File: src/rtl/motor_cmd_pkg.sv
`default_nettype none
// ============================================================================
//  Module   : motor_cmd_pkg
//  Purpose  : Shared types and constants for the motor command framer.
//             Holds the framer state enum, the default frame header byte and
//             a helper that returns the frame length in bytes.
//  Config   : MOTOR_CMD_CHKSUM_EN - when defined, frames carry a trailing
//             checksum byte, and frame_len() includes it.
//  Revision : 1.0 - initial release
// ============================================================================
package motor_cmd_pkg;

    typedef enum logic [2:0] {
        ST_IDLE   = 3'd0,
        ST_HDR    = 3'd1,
        ST_CH_ID  = 3'd2,
        ST_CH_VAL = 3'd3,
        ST_CSUM   = 3'd4
    } frame_state_t;

    localparam logic [7:0] c_default_header = 8'hA5;

    // Total bytes in one frame: header, an (id, value) pair per channel and,
    // when enabled, the checksum byte.
    function automatic int unsigned frame_len(input int unsigned num_ch);
`ifdef MOTOR_CMD_CHKSUM_EN
        return 2 + 2 * num_ch;
`else
        return 1 + 2 * num_ch;
`endif
    endfunction

endpackage

`default_nettype wire

File: src/rtl/sync_edge_detect.sv
`default_nettype none
// ============================================================================
//  Module   : sync_edge_detect
//  Purpose  : Brings an asynchronous level into the clk domain with a 2-flop
//             synchroniser and produces a one-cycle pulse on its rising edge.
//  Ports    : clk      - rising-edge clock
//             reset_n  - asynchronous active-low reset
//             async_in - asynchronous input level
//             rise     - one-cycle pulse per synchronised 0->1 transition
//  Revision : 1.0 - initial release
// ============================================================================
module sync_edge_detect (
    input  logic clk,
    input  logic reset_n,
    input  logic async_in,
    output logic rise
);

    logic r_meta;
    logic r_sync;
    logic r_prev;

    always_ff @(posedge clk or negedge reset_n) begin
        if (!reset_n) begin
            r_meta <= 1'b0;
            r_sync <= 1'b0;
            r_prev <= 1'b0;
        end else begin
            r_meta <= async_in;
            r_sync <= r_meta;
            r_prev <= r_sync;
        end
    end

    assign rise = r_sync & ~r_prev;

endmodule

`default_nettype wire

File: src/rtl/motor_cmd_framer.sv
`default_nettype none
// ============================================================================
//  Module   : motor_cmd_framer
//  Purpose  : Serialises a snapshot of all motor channel states into a byte
//             frame for a UART transmitter:
//               HEADER, {ch_id, ch_value} x NUM_CH [, checksum]
//             A frame is triggered by a send_req press or by motor_state
//             differing from the last snapshot sent. Triggers arriving while
//             a frame is in flight coalesce into one back-to-back frame.
//  Config   : MOTOR_CMD_CHKSUM_EN - when defined, a modulo-256 checksum of
//             every byte after the header is appended.
//  Ports    : clk         - rising-edge clock
//             reset_n     - asynchronous active-low reset
//             motor_state - NUM_CH packed channel states, ch0 in the LSBs
//             send_req    - asynchronous push-button level
//             tx_data     - byte to the UART
//             tx_valid    - tx_data valid
//             tx_ready    - UART accepts the byte this cycle
//             busy        - frame in progress
//             frame_cnt   - completed frames, wraps at 16 bits
//  Revision : 1.0 - initial release
// ============================================================================
module motor_cmd_framer
    import motor_cmd_pkg::*;
#(
    parameter int         NUM_CH  = 4,
    parameter int         STATE_W = 5,
    parameter logic [7:0] HEADER  = c_default_header
) (
    input  logic                       clk,
    input  logic                       reset_n,
    input  logic [NUM_CH*STATE_W-1:0]  motor_state,
    input  logic                       send_req,
    output logic [7:0]                 tx_data,
    output logic                       tx_valid,
    input  logic                       tx_ready,
    output logic                       busy,
    output logic [15:0]                frame_cnt
);

    frame_state_t              r_state;
    logic [NUM_CH*STATE_W-1:0] r_snap;
    logic [NUM_CH*STATE_W-1:0] r_last;
    logic [3:0]                r_ch;
    logic [7:0]                r_csum;
    logic                      r_pending;
    logic [7:0]                r_tx_data;
    logic                      r_tx_valid;
    logic [15:0]               r_frame_cnt;

    logic                      w_send_rise;
    logic                      w_busy;
    logic [NUM_CH*STATE_W-1:0] w_ref;
    logic                      w_trigger;
    logic                      w_accept;
    logic                      w_last_ch;
    logic                      w_final;
    logic [7:0]                w_ch_val;
    logic [7:0]                w_csum_next;

    sync_edge_detect u_send_sync (
        .clk      (clk),
        .reset_n  (reset_n),
        .async_in (send_req),
        .rise     (w_send_rise)
    );

    assign w_busy = (r_state != ST_IDLE);

    // While a frame is in flight its snapshot is what will become the
    // last-sent value, so compare against it; otherwise a change that the
    // current frame already carries would queue a redundant repeat frame.
    assign w_ref       = w_busy ? r_snap : r_last;
    assign w_trigger   = w_send_rise | (motor_state != w_ref);
    assign w_accept    = r_tx_valid & tx_ready;
    assign w_last_ch   = (r_ch == 4'(NUM_CH - 1));
    assign w_csum_next = r_csum + r_tx_data;

`ifdef MOTOR_CMD_CHKSUM_EN
    assign w_final = (r_state == ST_CSUM);
`else
    assign w_final = (r_state == ST_CH_VAL) && w_last_ch;
`endif

    always_comb begin
        w_ch_val              = '0;
        w_ch_val[STATE_W-1:0] = r_snap[r_ch*STATE_W +: STATE_W];
    end

    always_ff @(posedge clk or negedge reset_n) begin
        if (!reset_n) begin
            r_state     <= ST_IDLE;
            r_snap      <= '0;
            r_last      <= '0;
            r_ch        <= '0;
            r_csum      <= '0;
            r_pending   <= 1'b0;
            r_tx_data   <= '0;
            r_tx_valid  <= 1'b0;
            r_frame_cnt <= '0;
        end else begin
            case (r_state)
                ST_IDLE: begin
                    if (w_trigger) begin
                        r_snap     <= motor_state;
                        r_state    <= ST_HDR;
                        r_tx_valid <= 1'b1;
                        r_tx_data  <= HEADER;
                        r_csum     <= '0;
                        r_ch       <= '0;
                    end
                end
                default: begin
                    if (w_accept && w_final) begin
                        r_frame_cnt <= r_frame_cnt + 16'd1;
                        r_last      <= r_snap;
                        // A trigger in the final cycle is folded in here so
                        // it is not lost between pending and the restart.
                        if (r_pending || w_trigger) begin
                            r_pending <= 1'b0;
                            r_snap    <= motor_state;
                            r_state   <= ST_HDR;
                            r_tx_data <= HEADER;
                            r_csum    <= '0;
                            r_ch      <= '0;
                        end else begin
                            r_state    <= ST_IDLE;
                            r_tx_valid <= 1'b0;
                            r_tx_data  <= '0;
                        end
                    end else begin
                        if (w_trigger) begin
                            r_pending <= 1'b1;
                        end
                        if (w_accept) begin
                            case (r_state)
                                ST_HDR: begin
                                    r_state   <= ST_CH_ID;
                                    r_tx_data <= {4'd0, r_ch};
                                end
                                ST_CH_ID: begin
                                    r_state   <= ST_CH_VAL;
                                    r_tx_data <= w_ch_val;
                                    r_csum    <= w_csum_next;
                                end
                                ST_CH_VAL: begin
                                    r_csum    <= w_csum_next;
                                    r_state   <= ST_CH_ID;
                                    r_ch      <= r_ch + 4'd1;
                                    r_tx_data <= {4'd0, r_ch + 4'd1};
`ifdef MOTOR_CMD_CHKSUM_EN
                                    if (w_last_ch) begin
                                        r_state   <= ST_CSUM;
                                        r_tx_data <= w_csum_next;
                                    end
`endif
                                end
                                default: begin
                                    r_state    <= ST_IDLE;
                                    r_tx_valid <= 1'b0;
                                    r_tx_data  <= '0;
                                end
                            endcase
                        end
                    end
                end
            endcase
        end
    end

    assign tx_data   = r_tx_data;
    assign tx_valid  = r_tx_valid;
    assign busy      = w_busy;
    assign frame_cnt = r_frame_cnt;

endmodule

`default_nettype wire

File: config.mk
export PLATFORM = asap7
export DESIGN_NAME = motor_cmd_framer
export DESIGN_NICKNAME = d
export VERILOG_FILES = /design/src/rtl/motor_cmd_pkg.sv /design/src/rtl/sync_edge_detect.sv /design/src/rtl/motor_cmd_framer.sv
export SDC_FILE = /design/constraint.sdc
export NUM_CORES = 1
export LEC_CHECK = 0
export BUFFER_PORTS_ARGS = -buffer_cell BUFx2_ASAP7_75t_R
export CORE_MARGIN = 1.2
export CORE_UTILIZATION = 51
export CORNER = BC
export CTS_CLUSTER_DIAMETER = 5
export DETAILED_ROUTE_END_ITERATION = 8
export GPL_ROUTABILITY_DRIVEN = 0
export PLACE_DENSITY = 0.74
export SYNTH_ARGS = -nofsm -noshare
export SYNTH_HDL_FRONTEND = slang
export SYNTH_SLANG_ARGS = --single-unit
File: constraint.sdc
# times in ps, capacitances in fF
create_clock -name clk -period 265 [get_ports clk]
set_input_delay 53 -clock clk [delete_from_list [all_inputs] [get_ports clk]]
set_output_delay 53 -clock clk [all_outputs]
set_load 3 [all_outputs]
## Yosys cells after proc, flatten, opt, wreduce, memory -nomap -nowiden

Index checks and enable logic that the tools add are counted.

- Input port bits: 24
- Flip-flop bits (word level): 76
- Output and inout bits: 26
- Logic and storage cells: 79

- Muxes and demuxes: 31
- Shift-type cells: 1
- Multipliers: 1
- Eq/ne operators: 10
- Reduce and logical (&&, ||, !) cells: 18
- Bitwise operators: 5
- Add/subtract/negate cells: 2

Operators by type and width:

| operator | number |
|---|---|
| 2-to-1 mux 20 bit | 5 |
| 2-to-1 mux 8 bit | 5 |
| 2-to-1 mux 4 bit | 6 |
| inequality test 20 bit | 1 |
| variable part select 20 x 8 -> 5 bit | 1 |
| adder 16 x 1 -> 16 bit (second input constant) | 1 |
| case mux 5 bit (3 select lines) | 1 |
| 2-to-1 mux 3 bit | 4 |
| 2-to-1 mux 1 bit | 9 |
| nonzero test 3 bit | 3 |
| AND reduction 4 bit | 2 |
| multiplier 4 x 3 -> 7 bit (second input constant) | 1 |
| equality test 3 x 2 -> 1 bit (second input constant) | 2 |
| inequality test 3 x 1 -> 1 bit (second input constant) | 2 |
| AND reduction 3 bit | 2 |
| nonzero test 2 bit | 3 |
| adder 4 x 1 -> 4 bit (second input constant) | 1 |
| equality test 4 x 2 -> 1 bit (second input constant) | 1 |
| case mux 2 bit (2 select lines) | 1 |
| AND reduction 2 bit | 2 |
| equality test 3 x 1 -> 1 bit (second input constant) | 1 |
| zero test 3 bit | 1 |
| inequality test 3 x 2 -> 1 bit (second input constant) | 1 |
| OR reduction 3 bit | 1 |
| 8 further kinds | 11 |

## Logic depth before layout (Yosys ltp)

Gate-level depths: netlist (run 1).

- Depth after elaboration: 8
- Gate-level depth with buffers: 12
- Depth with buffers taken out: 9

## Hierarchy

Synthesis (run 1) repeated with hierarchy kept, for this count alone.

- Cell total of the unflattened synthesis: 423
- Area total of the unflattened synthesis: 60.711 um^2

Modules (own cells, without submodules):

| module | area each (um^2) | times used | sequential area each (um^2) | cells each |
|---|---|---|---|---|
| motor_cmd_framer | 59.268 | 1 | 26.536 | 416 |
| sync_edge_detect | 1.443 | 1 | 1.137 | 7 |

## Worst setup path after synthesis (run 1)

OpenSTA, ideal clock, no wires.

- Kind: reg2reg
- Start: register r_state[0]
- End: register r_frame_cnt[14] (netlist: frame_cnt[14])
- Library setup time: 14.6 ps
- Arrival time: 279.2 ps
- Stages on the path, launching flop included: 10
- Setup slack: -28.9 ps
- Period minus slack after synthesis: 293.9 ps
- Path buffers: 2
- Required time: 250.4 ps
- Cell sequence: DFFASRHQNx1 > BUFx6f > BUFx6f > OR4x1 > OR5x1 > OR5x1 > OR5x1 > INVx1 > AO21x1 > AND2x2

- Word-level cells in the longest chain between the ends: 4
- Elaborated cells on any way between the ends: 6
- Classes of those cells: eq/ne (1); bitwise (1); reduce/logical (4)

Ends and longest elaborated chain:

| what | line | source |
|---|---|---|
| start: declaration | motor_cmd_framer.sv:41 | `frame_state_t r_state;` |
| start signal: assignment | motor_cmd_framer.sv:92 | `r_state <= ST_IDLE;` |
| start signal: assignment | motor_cmd_framer.sv:106 | `r_state <= ST_HDR;` |
| start signal: assignment | motor_cmd_framer.sv:122 | `r_state <= ST_HDR;` |
| equality test 3 x 2 -> 1 bit | motor_cmd_framer.sv:82 | `assign w_final = (r_state == ST_CH_VAL) && w_last_ch;` |
| logical AND 1 bit | motor_cmd_framer.sv:82 |  |
| logical AND 1 bit | motor_cmd_framer.sv:114 | `if (w_accept && w_final) begin` |
| AND reduction 2 bit (no line) (*) | n/a |  |
| end signal: assignment | motor_cmd_framer.sv:115 | `r_frame_cnt <= r_frame_cnt + 16'd1;` |
| end: declaration | motor_cmd_framer.sv:49 | `logic [15:0] r_frame_cnt;` |

Every way passes the cells marked *; elsewhere a longest branch is shown, timed or not.
A chain may end at the register's enable or synchronous reset.

## Worst setup path in the final report (run 1)

- Start: register r_state[1]
- End: register r_snap[6]

- Word-level cells in the longest chain between the ends: 7
- Elaborated cells on any way between the ends: 14
- Classes of those cells: eq/ne (3); mux (2); bitwise (1); reduce/logical (8)

Ends and longest elaborated chain:

| what | line | source |
|---|---|---|
| nonzero test 3 bit | motor_cmd_framer.sv:68 | `assign w_busy = (r_state != ST_IDLE);` |
| 2-to-1 mux 20 bit | motor_cmd_framer.sv:73 | `assign w_ref = w_busy ? r_snap : r_last;` |
| inequality test 20 bit | motor_cmd_framer.sv:74 | `assign w_trigger = w_send_rise \| (motor_state != w_ref);` |
| bitwise OR 1 bit | motor_cmd_framer.sv:74 |  |
| logical OR 1 bit | motor_cmd_framer.sv:119 | `if (r_pending \|\| w_trigger) begin` |
| nonzero test 2 bit (no line) | n/a |  |
| AND reduction 3 bit (no line) | n/a |  |
| end signal: assignment | motor_cmd_framer.sv:105 | `r_snap <= motor_state;` |
| end signal: assignment | motor_cmd_framer.sv:121 | `r_snap <= motor_state;` |
| end: declaration | motor_cmd_framer.sv:42 | `logic [NUM_CH*STATE_W-1:0] r_snap;` |

Several ways; a longest one is shown, not always the timed one.

==> flow_summary.yaml, run 1 <==
run_status:
  status: "complete, but fails checks"
  failed_checks: "setup timing"
sta:
  fin_ws_ps: -18.66
  finalMaxSlewViolations: 0
  rsz0062_at_grt: "yes"
  period_share: 1.070
  final_hold_viol_count: 0
  slew_headroom: 0.7106
  tightest_slew_ps: 92.62
  setup_viol: 36
  fmax_ghz: 3.525
  skew_ps: 3.746
  min_period_ps: 283.7
critical_path:
  cp.arrival_ps: 317
  crit_start: "r_state[1]"
  cp_max_fo: 9
  reg2reg_from: "r_state[1]"
  crit_type: "flip-flop to flip-flop"
  cp-end-kind: "flip-flop"
  reg2reg_slack_ps: -19
  critPathRequiredTime_ps: 298
  reg2reg_depth: 11
  start_kind: "flip-flop"
  timing.rr.end: "r_snap[6]"
  worstSetupEndpoint: "r_snap[6]"
clocking:
  cts_tree: "done"
  cts_buffers: 9
  cts_htree_levels: 3
  path_clk_slew_ps: 17
  cts.sinks: 73
  cts_buffer_depth: 2
  cts_root_buf: "BUFx4"
  insertion_delay_ps: 47
power:
  fin_total_pwr_mw: 2.338
  ir_drop_v: 0.01262
  seqPwrFrac: 0.335
  p_per_area_nw_per_um2: 31560
  netSwitchingFraction: 0.3680
  clkPwrFrac: 0.134
  internal_power_mw: 1.478
  leakage_nw: 38.47
  pwr-share-comb: 0.531
  p_switching_uw: 860.4
hold_path:
  holdCritPathClass: "primary input to flip-flop"
detailed_routing:
  dr_wl_m4_um: 121
  first_pass_iters: 4
  vias: 4511
  via_per_inst: 6.804
  drt_drc_violations_left: 0
  m3_length_um: 664
  wl_m2_um: 482
  antenna_left: 0
  drt_iter0_drc: 98
  drt-wirelength-per-cell_um: 1.983
  routed_wl_mm: 1.315
grt:
  grt_pass1_vias: 4288
  grt_pass1_wl_mm: 2.115
  overflow: 0
  track_usage: 0.09161
  grt_max_degree: 44
placement:
  io_buffer_count: 48
  placed_area_um2: 70.96
  hpwl_um: 917.9
finish:
  diodes: 0
  drive_gt1_frac: 0.3619
  nets: 602
  design_area_um2: 74.08
  area_growth_pct: 21.03
  fill_cells: 651
floorplanning:
  die_w_um: 13.36
  core_area_um2: 117.8
  num_rows: 40
  dieArea_um2: 178.4
  ios: 50
  die_y_um: 13.36
  initial_core_util: 0.5196
synth:
  yosysSeqAreaShare: 0.4521
  synth_top_area_frac: 0.4521
  netlist_top_cells_count: "DFFASRHQNx1 (73), AO21x1 (56), INVx1 (54)"
  ys_types: 33
  synth_ff_type: "DFFASRHQNx1"
  synthCells: 435
  async_flop_share: 1.000
  synth.most_common_cell: "DFFASRHQNx1"
  synth.area.top_cells: "DFFASRHQNx1 (45%), AO21x1 (8.0%), OA21x2 (8.0%), NAND2x1 (5.4%), INVx1 (3.9%)"
  synthesis.area_um2: 61.21
  ys_ff_latch: 73
  yosysTopAreaCell: "DFFASRHQNx1"
  yosysWarnings: 1
  avgSynthCellArea_um2: 0.1407
job:
  cap_violations: 0
[power by group through the flow]
stage / registers [mW] / clock network [mW] / logic, mW
6_report: 0.784 / 0.313 / 1.24
5_1_grt: 0.793 / 0.327 / 1.29
4_1_cts: 0.782 / 0.314 / 1.22
3_5_place_dp: 0.790 / 0 / 1.20
3_3_place_gp: 0.787 / 0 / 1.19
2_1_floorplan: 0.771 / 0 / 1.05
[cell families (layout without fill, tap and decap cells)]
family          after synthesis  after routing  synth area share
compound gates              140            141            0.2377
simple gates                113            113            0.1658
buf+inv                      81            156           0.07456
flops                        73             73            0.4521
xor+xnor                     26             26           0.06837
other cells                   2             74          0.001429
[worst max-delay path, cell delays in order, from the launching register on]
cell	delay [ps]
DFFASRHQNx1	53
BUFx6f	21
BUFx6f	15
AND3x1	11
AO21x1	17
XOR2x2	24
AND4x1	22
AND4x2	27
OA211x2	28
BUFx6f	18
OA21x2	17
AO21x1	11
[layout by cell type (no fill, tap or decap), types with 13 or more instances in the layout]
| master | count |
|---|---|
| AO21x1 | 56 |
| TIEHIx1 | 73 |
| AND3x1 | 24 |
| OA21x2 | 48 |
| XOR2x2 | 13 |
| DFFASRHQNx1 | 73 |
| INVx1 | 54 |
| BUFx3 | 25 |
| BUFx2 | 52 |
| NAND2x1 | 38 |
[area by class of cell]
type / instances / area, um^2 / area share
clock buffer: 15 / 1.823 / 0.02460
clock inverter: 1 / 0.07290 / 0.0009841
inverter: 55 / 2.464 / 0.03326
multi-input combinational: 280 / 29.19 / 0.3940
sequential: 73 / 27.67 / 0.3735
tap: 80 / 2.333 / 0.03149
tie: 74 / 3.237 / 0.04369
timing repair buffer: 85 / 7.290 / 0.09841
[sequential cells by signal, indices dropped and copies added, names as in the netlist]
signal / flops
frame_cnt: 16
u_send_sync.r_meta: 1
tx_valid: 1
r_snap: 20
u_send_sync.r_sync: 1
r_state: 2
r_pending: 1
tx_data: 6
r_last: 20
u_send_sync.r_prev: 1
r_ch: 4
[worst min path at each step]
stage,slack [ps],endpoint,depth (start not counted),startpoint
final,4,u_send_sync.r_meta,1,send_req
after global routing,0.7,u_send_sync.r_meta,1,send_req
after floorplan,31,u_send_sync.r_sync,1,u_send_sync.r_meta
after global placement,33,u_send_sync.r_sync,1,u_send_sync.r_meta
after CTS,3,u_send_sync.r_meta,1,send_req
after detailed placement,34,u_send_sync.r_sync,1,u_send_sync.r_meta
[stage by stage]
stage / hold slack (ps) / cells / utilization / setup WS [ps] / TNS, ps
after CTS: 2.821 / 660 / 0.6260 / -14.42 / -322.0
after global placement: 32.74 / 636 / 0.6024 / -9.756 / -112.5
final: 3.947 / 663 / 0.6288 / -18.66 / -459.9
after detailed placement: 33.86 / 636 / 0.6024 / -13.29 / -162.1
after floorplan: 30.83 / 507 / - / -23.50 / -339.9
after global routing: 0.7196 / 663 / 0.6288 / -23.48 / -641.3
[metal layers]
metal | GRT usage | up-vias | share of wire
M2 | 0.2098 | 2502 | 0.37
M5 | 0.03107 | 0 | 0.034
M1 | - | 1674 | -
M4 | 0.02108 | 42 | 0.092
M7 | 0 | - | 0
M3 | 0.1861 | 293 | 0.50
M6 | 0 | 0 | 0
[what timing repair did]
action	in CTS	in global routing
hold buffers	0	0
setup buffers	4	3
pin swaps	4	7
cloned	4	0
setup endpoints to repair	34	38
gates resized for setup	4	2
No activity file was read; power rests on OpenSTA's default activity.
==> run 2, diff against run 1 <==
--- a/config.mk
+++ b/config.mk
@@ -6,13 +6,13 @@
 export NUM_CORES = 1
 export LEC_CHECK = 0
 export BUFFER_PORTS_ARGS = -buffer_cell BUFx2_ASAP7_75t_R
-export CORE_MARGIN = 1.2
 export CORE_UTILIZATION = 51
 export CORNER = BC
 export CTS_CLUSTER_DIAMETER = 5
 export DETAILED_ROUTE_END_ITERATION = 8
 export GPL_ROUTABILITY_DRIVEN = 0
 export PLACE_DENSITY = 0.74
+export SKIP_CTS_REPAIR_TIMING = 1
 export SYNTH_ARGS = -nofsm -noshare
 export SYNTH_HDL_FRONTEND = slang
 export SYNTH_SLANG_ARGS = --single-unit
==> flow_summary.yaml, run 2 (synthesis gave the netlist of run 1 again) <==
run_status:
  failed_checks: "setup timing"
  status: "complete, but fails checks"
sta:
  setup_viol: 35
  tns_ps: -391.9
  fin_ws_ps: -15.42
  rsz0062_at_grt: "yes"
  period_share: 1.058
  min_period_ps: 280.4
  slew_headroom: 0.6886
  tightest_slew_ps: 99.66
  final_hold_viol_count: 0
  fmax_ghz: 3.566
  finalMaxSlewViolations: 0
  timing.hold.ws_ps: 3.784
  skew_ps: 2.913
detailed_routing:
  drt_iter0_drc: 95
  m3_length_um: 640
  via_per_inst: 6.686
  first_pass_iters: 4
  drt-wirelength-per-cell_um: 1.931
  wl_m2_um: 473
  routed_wl_mm: 1.280
  vias: 4433
  drt_drc_violations_left: 0
  dr_wl_m4_um: 126
  antenna_left: 0
floorplanning:
  initial_core_util: 0.5196
  die_w_um: 12.96
  dieArea_um2: 167.8
  die_y_um: 12.96
  ios: 50
  core_area_um2: 117.8
  num_rows: 40
finish:
  mostFrequentLayoutCells: "DFFASRHQNx1 (73), TIEHIx1 (73), AO21x1 (56)"
  area_growth_pct: 21.20
  fill_cells: 653
  post-route-util: 0.6297
  drive_gt1_frac: 0.3619
  diodes: 0
  nets: 602
power:
  p_per_area_nw_per_um2: 31870
  leakage_nw: 38.78
  ir_drop_v: 0.01294
clocking:
  cts_htree_levels: 3
  insertion_delay_ps: 47
  cts_buffers: 9
  path_clk_slew_ps: 17
  cts.sinks: 73
  cts_buffer_depth: 2
  cts_tree: "done"
  cts_root_buf: "BUFx4"
grt:
  grt_pass1_wl_mm: 2.067
  grt_pass1_vias: 4257
  grt_max_degree: 32
  overflow: 0
  track_usage: 0.09636
critical_path:
  cp-end-kind: "flip-flop"
  cp.arrival_ps: 314
  critPathRequiredTime_ps: 298
  crit_type: "flip-flop to flip-flop"
  cp_max_fo: 11
  start_kind: "flip-flop"
job:
  cap_violations: 0
placement:
  io_buffer_count: 48
  pre_cts_slack_ps: -10.84
  hpwl_um: 922.1
hold_path:
  holdCritPathClass: "primary input to flip-flop"
## run 2: changes by cell type in the layout (fill, tap and decap cells not counted), sizes merged
cell / before / now
INV: 56 / 57
AO31: 2 / 1
## run 2: report_power, final
part | switching (mW) | internal (mW) | total, mW | leakage, nW
combinational | 0.571 | 0.667 | 1.24 | 28.3
sequential | 0.137 | 0.643 | 0.781 | 8.63
clock | 0.151 | 0.195 | 0.346 | 1.80
## run 2: worst paths after layout
check | to | cells after the start | slack, ps | from
worst max-delay path | r_snap[13] | 11 | -15 | r_state[1]
worst min-delay path | u_send_sync.r_meta | 1 | 4 | send_req
worst max register to register | r_snap[13] | 11 | -15 | r_state[1]
worst min register to register | u_send_sync.r_sync | 1 | 33 | u_send_sync.r_meta
max in group asynchronous | frame_cnt[8] | 2 | 180 | reset_n
min in group asynchronous | r_snap[18] | 1 | 15 | reset_n
## run 2: final cells by class
class	instances	area [um^2]	share of cell area
clock buffers	14	1.968	0.02653
clock inverters	2	0.1750	0.002358
inverters	55	2.449	0.03302
multi-input cells	279	28.96	0.3903
flip-flops and latches	73	27.67	0.3730
well taps	80	2.333	0.03145
tie cells	74	3.237	0.04363
repair buffers	86	7.392	0.09965
## run 2: metrics by stage
stage	total power [mW]	instances	cell area, um^2
after floorplan	1.816	507	64.46
after global placement	1.978	640	71.25
after detailed placement	1.992	640	71.25
after CTS	2.336	656	73.40
after global routing	2.441	663	74.18
final	2.365	663	74.18
## run 2: critical path, stage by stage (launching register included)
cell and delay (ps):
DFFASRHQNx1 51, BUFx6f 20, BUFx6f 15, AND3x1 13, AO21x1 17, XOR2x2 24, AND4x1 25, AND4x2 27
OA211x2 26, BUFx6f 18, OA21x2 17, AO21x1 11
## run 2: per-layer routing
layer	share of wire	track usage
M7	0	0
M6	0	0
M5	0.030	0.02916
M4	0.098	0.02584
M3	0.50	0.1960
M2	0.37	0.2219
==> run 3, diff against run 2 <==
--- a/config.mk
+++ b/config.mk
@@ -6,13 +6,16 @@
 export NUM_CORES = 1
 export LEC_CHECK = 0
 export BUFFER_PORTS_ARGS = -buffer_cell BUFx2_ASAP7_75t_R
+export CORE_ASPECT_RATIO = 0.5
 export CORE_UTILIZATION = 51
 export CORNER = BC
 export CTS_CLUSTER_DIAMETER = 5
 export DETAILED_ROUTE_END_ITERATION = 8
 export GPL_ROUTABILITY_DRIVEN = 0
+export MAX_ROUTING_LAYER = M5
 export PLACE_DENSITY = 0.74
 export SKIP_CTS_REPAIR_TIMING = 1
+export SLEW_MARGIN = 5
 export SYNTH_ARGS = -nofsm -noshare
 export SYNTH_HDL_FRONTEND = slang
 export SYNTH_SLANG_ARGS = --single-unit
==> flow_summary.yaml, run 3 (synthesis gave the netlist of run 1 again) <==
run_status:
  status: "complete, but fails checks"
  failed_checks: "setup timing"
sta:
  fin_ws_ps: -19.90
  tightest_slew_ps: 109.6
  final_hold_viol_count: 0
  slew_headroom: 0.6574
  tns_ps: -488.3
  skew_ps: 3.748
  period_share: 1.075
  fmax_ghz: 3.510
  setup_viol: 37
  min_period_ps: 284.9
  timing.hold.ws_ps: 3.595
  rsz0062_at_grt: "yes"
  finalMaxSlewViolations: 0
finish:
  drive_gt1_frac: 0.3619
  diodes: 0
  fin_cells: 639
  mostFrequentLayoutCells: "DFFASRHQNx1 (73), TIEHIx1 (73), AO21x1 (56)"
  nets: 602
  area_growth_pct: 19.99
  design_area_um2: 73.44
clocking:
  cts_tree: "done"
  cts_htree_levels: 3
  cts_buffer_depth: 2
  cts_root_buf: "BUFx4"
  cts_buffers: 9
  path_clk_slew_ps: 19
  cts.sinks: 73
  insertion_delay_ps: 48
grt:
  grt_pass1_wl_mm: 2.032
  grt_pass1_vias: 3974
  overflow: 0
  gr-usage-m4: 0.03544
  gr-max-usage-layer: "M2"
  grt_max_degree: 31
  use_m2: 0.2409
  grt_util_m3: 0.1608
  track_usage: 0.1210
critical_path:
  crit_buf_inv: 2
  slowest_stage: "DFFASRHQNx1"
  cpMostUsedCell: "OR5x1"
  cp_max_fo: 6
  cp.arrival_ps: 319
  critPathRequiredTime_ps: 299
  cpPeakStageDelay_ps: 52
  reg2reg_slack_ps: -20
  cp_top_family: "simple AND/OR/NAND/NOR gates"
  start_kind: "flip-flop"
  crit_chain: "BUFx10, OR3x1, OR2x2, OR5x1, OR5x1, OR5x1, INVx1, AO21x1, AND2x2"
  crit_type: "flip-flop to flip-flop"
  cp-end-kind: "flip-flop"
power:
  ir_drop_v: 0.009586
  p_per_area_nw_per_um2: 31910
  leakage_nw: 38.87
placement:
  placed_area_um2: 70.58
  io_buffer_count: 48
  dp_cells: 615
  hpwl_um: 908.6
hold_path:
  holdCritPathClass: "primary input to flip-flop"
detailed_routing:
  drt_iter0_drc: 151
  vias: 4560
  via_per_inst: 7.136
  first_pass_iters: 4
  drt-wirelength-per-cell_um: 1.997
  antenna_left: 0
  routed_wl_mm: 1.276
  drt_drc_violations_left: 0
floorplanning:
  dieArea_um2: 170.5
  num_rows: 28
  initial_core_util: 0.5242
  ios: 50
  die_y_um: 9.746
  core_area_um2: 116.8
  die_w_um: 17.49
job:
  cap_violations: 0
## run 3: metrics by stage
stage | setup slack [ps] | util | power [mW]
CTS | -15.94 | 0.6210 | 2.307
detailed placement | -11.67 | 0.6045 | 1.993
floorplan | -23.50 | - | 1.816
global route | -22.59 | 0.6290 | 2.416
global placement | -11.84 | 0.6045 | 1.982
finish | -19.90 | 0.6290 | 2.344
## run 3: final timing paths
path	cells past startpoint	end	start
max reg2reg	9	frame_cnt[14]	r_state[1]
min reg2reg	1	u_send_sync.r_sync	u_send_sync.r_meta
max	9	frame_cnt[14]	r_state[1]
max in group asynchronous	2	r_snap[11]	reset_n
min in group asynchronous	1	frame_cnt[5]	reset_n
min	1	u_send_sync.r_meta	send_req
## run 3: routing by layer
layer,vias up,routed length [um]
M1,1670,-
M2,2530,509
M3,319,559
M4,41,174
M5,0,32
M6,0,0
M7,-,0
## run 3: layout make-up
type,instances,area (um^2)
clock buffers,13,1.691
clock inverters,3,0.2333
tie cells,74,3.237
well taps,56,1.633
inverters,55,2.479
repair buffers,86,7.596
fillers,648,43.32
flip-flops and latches,73,27.67
multi-input cells,279,28.90
## run 3: report_power, final
group	internal, mW	total, mW	leakage (nW)	switching (mW)
Clock	0.168	0.319	1.58	0.151
Combinational	0.671	1.24	28.7	0.574
Sequential	0.644	0.780	8.63	0.136
Total	1.48	2.34	38.9	0.861
## run 3: worst reg2reg max path: cells and delay by family (launching register included)
kind | cells | stage delay (ps)
buf+inv | 2 | 36
simple gates | 6 | 169
flops | 1 | 52
compound gates | 1 | 14
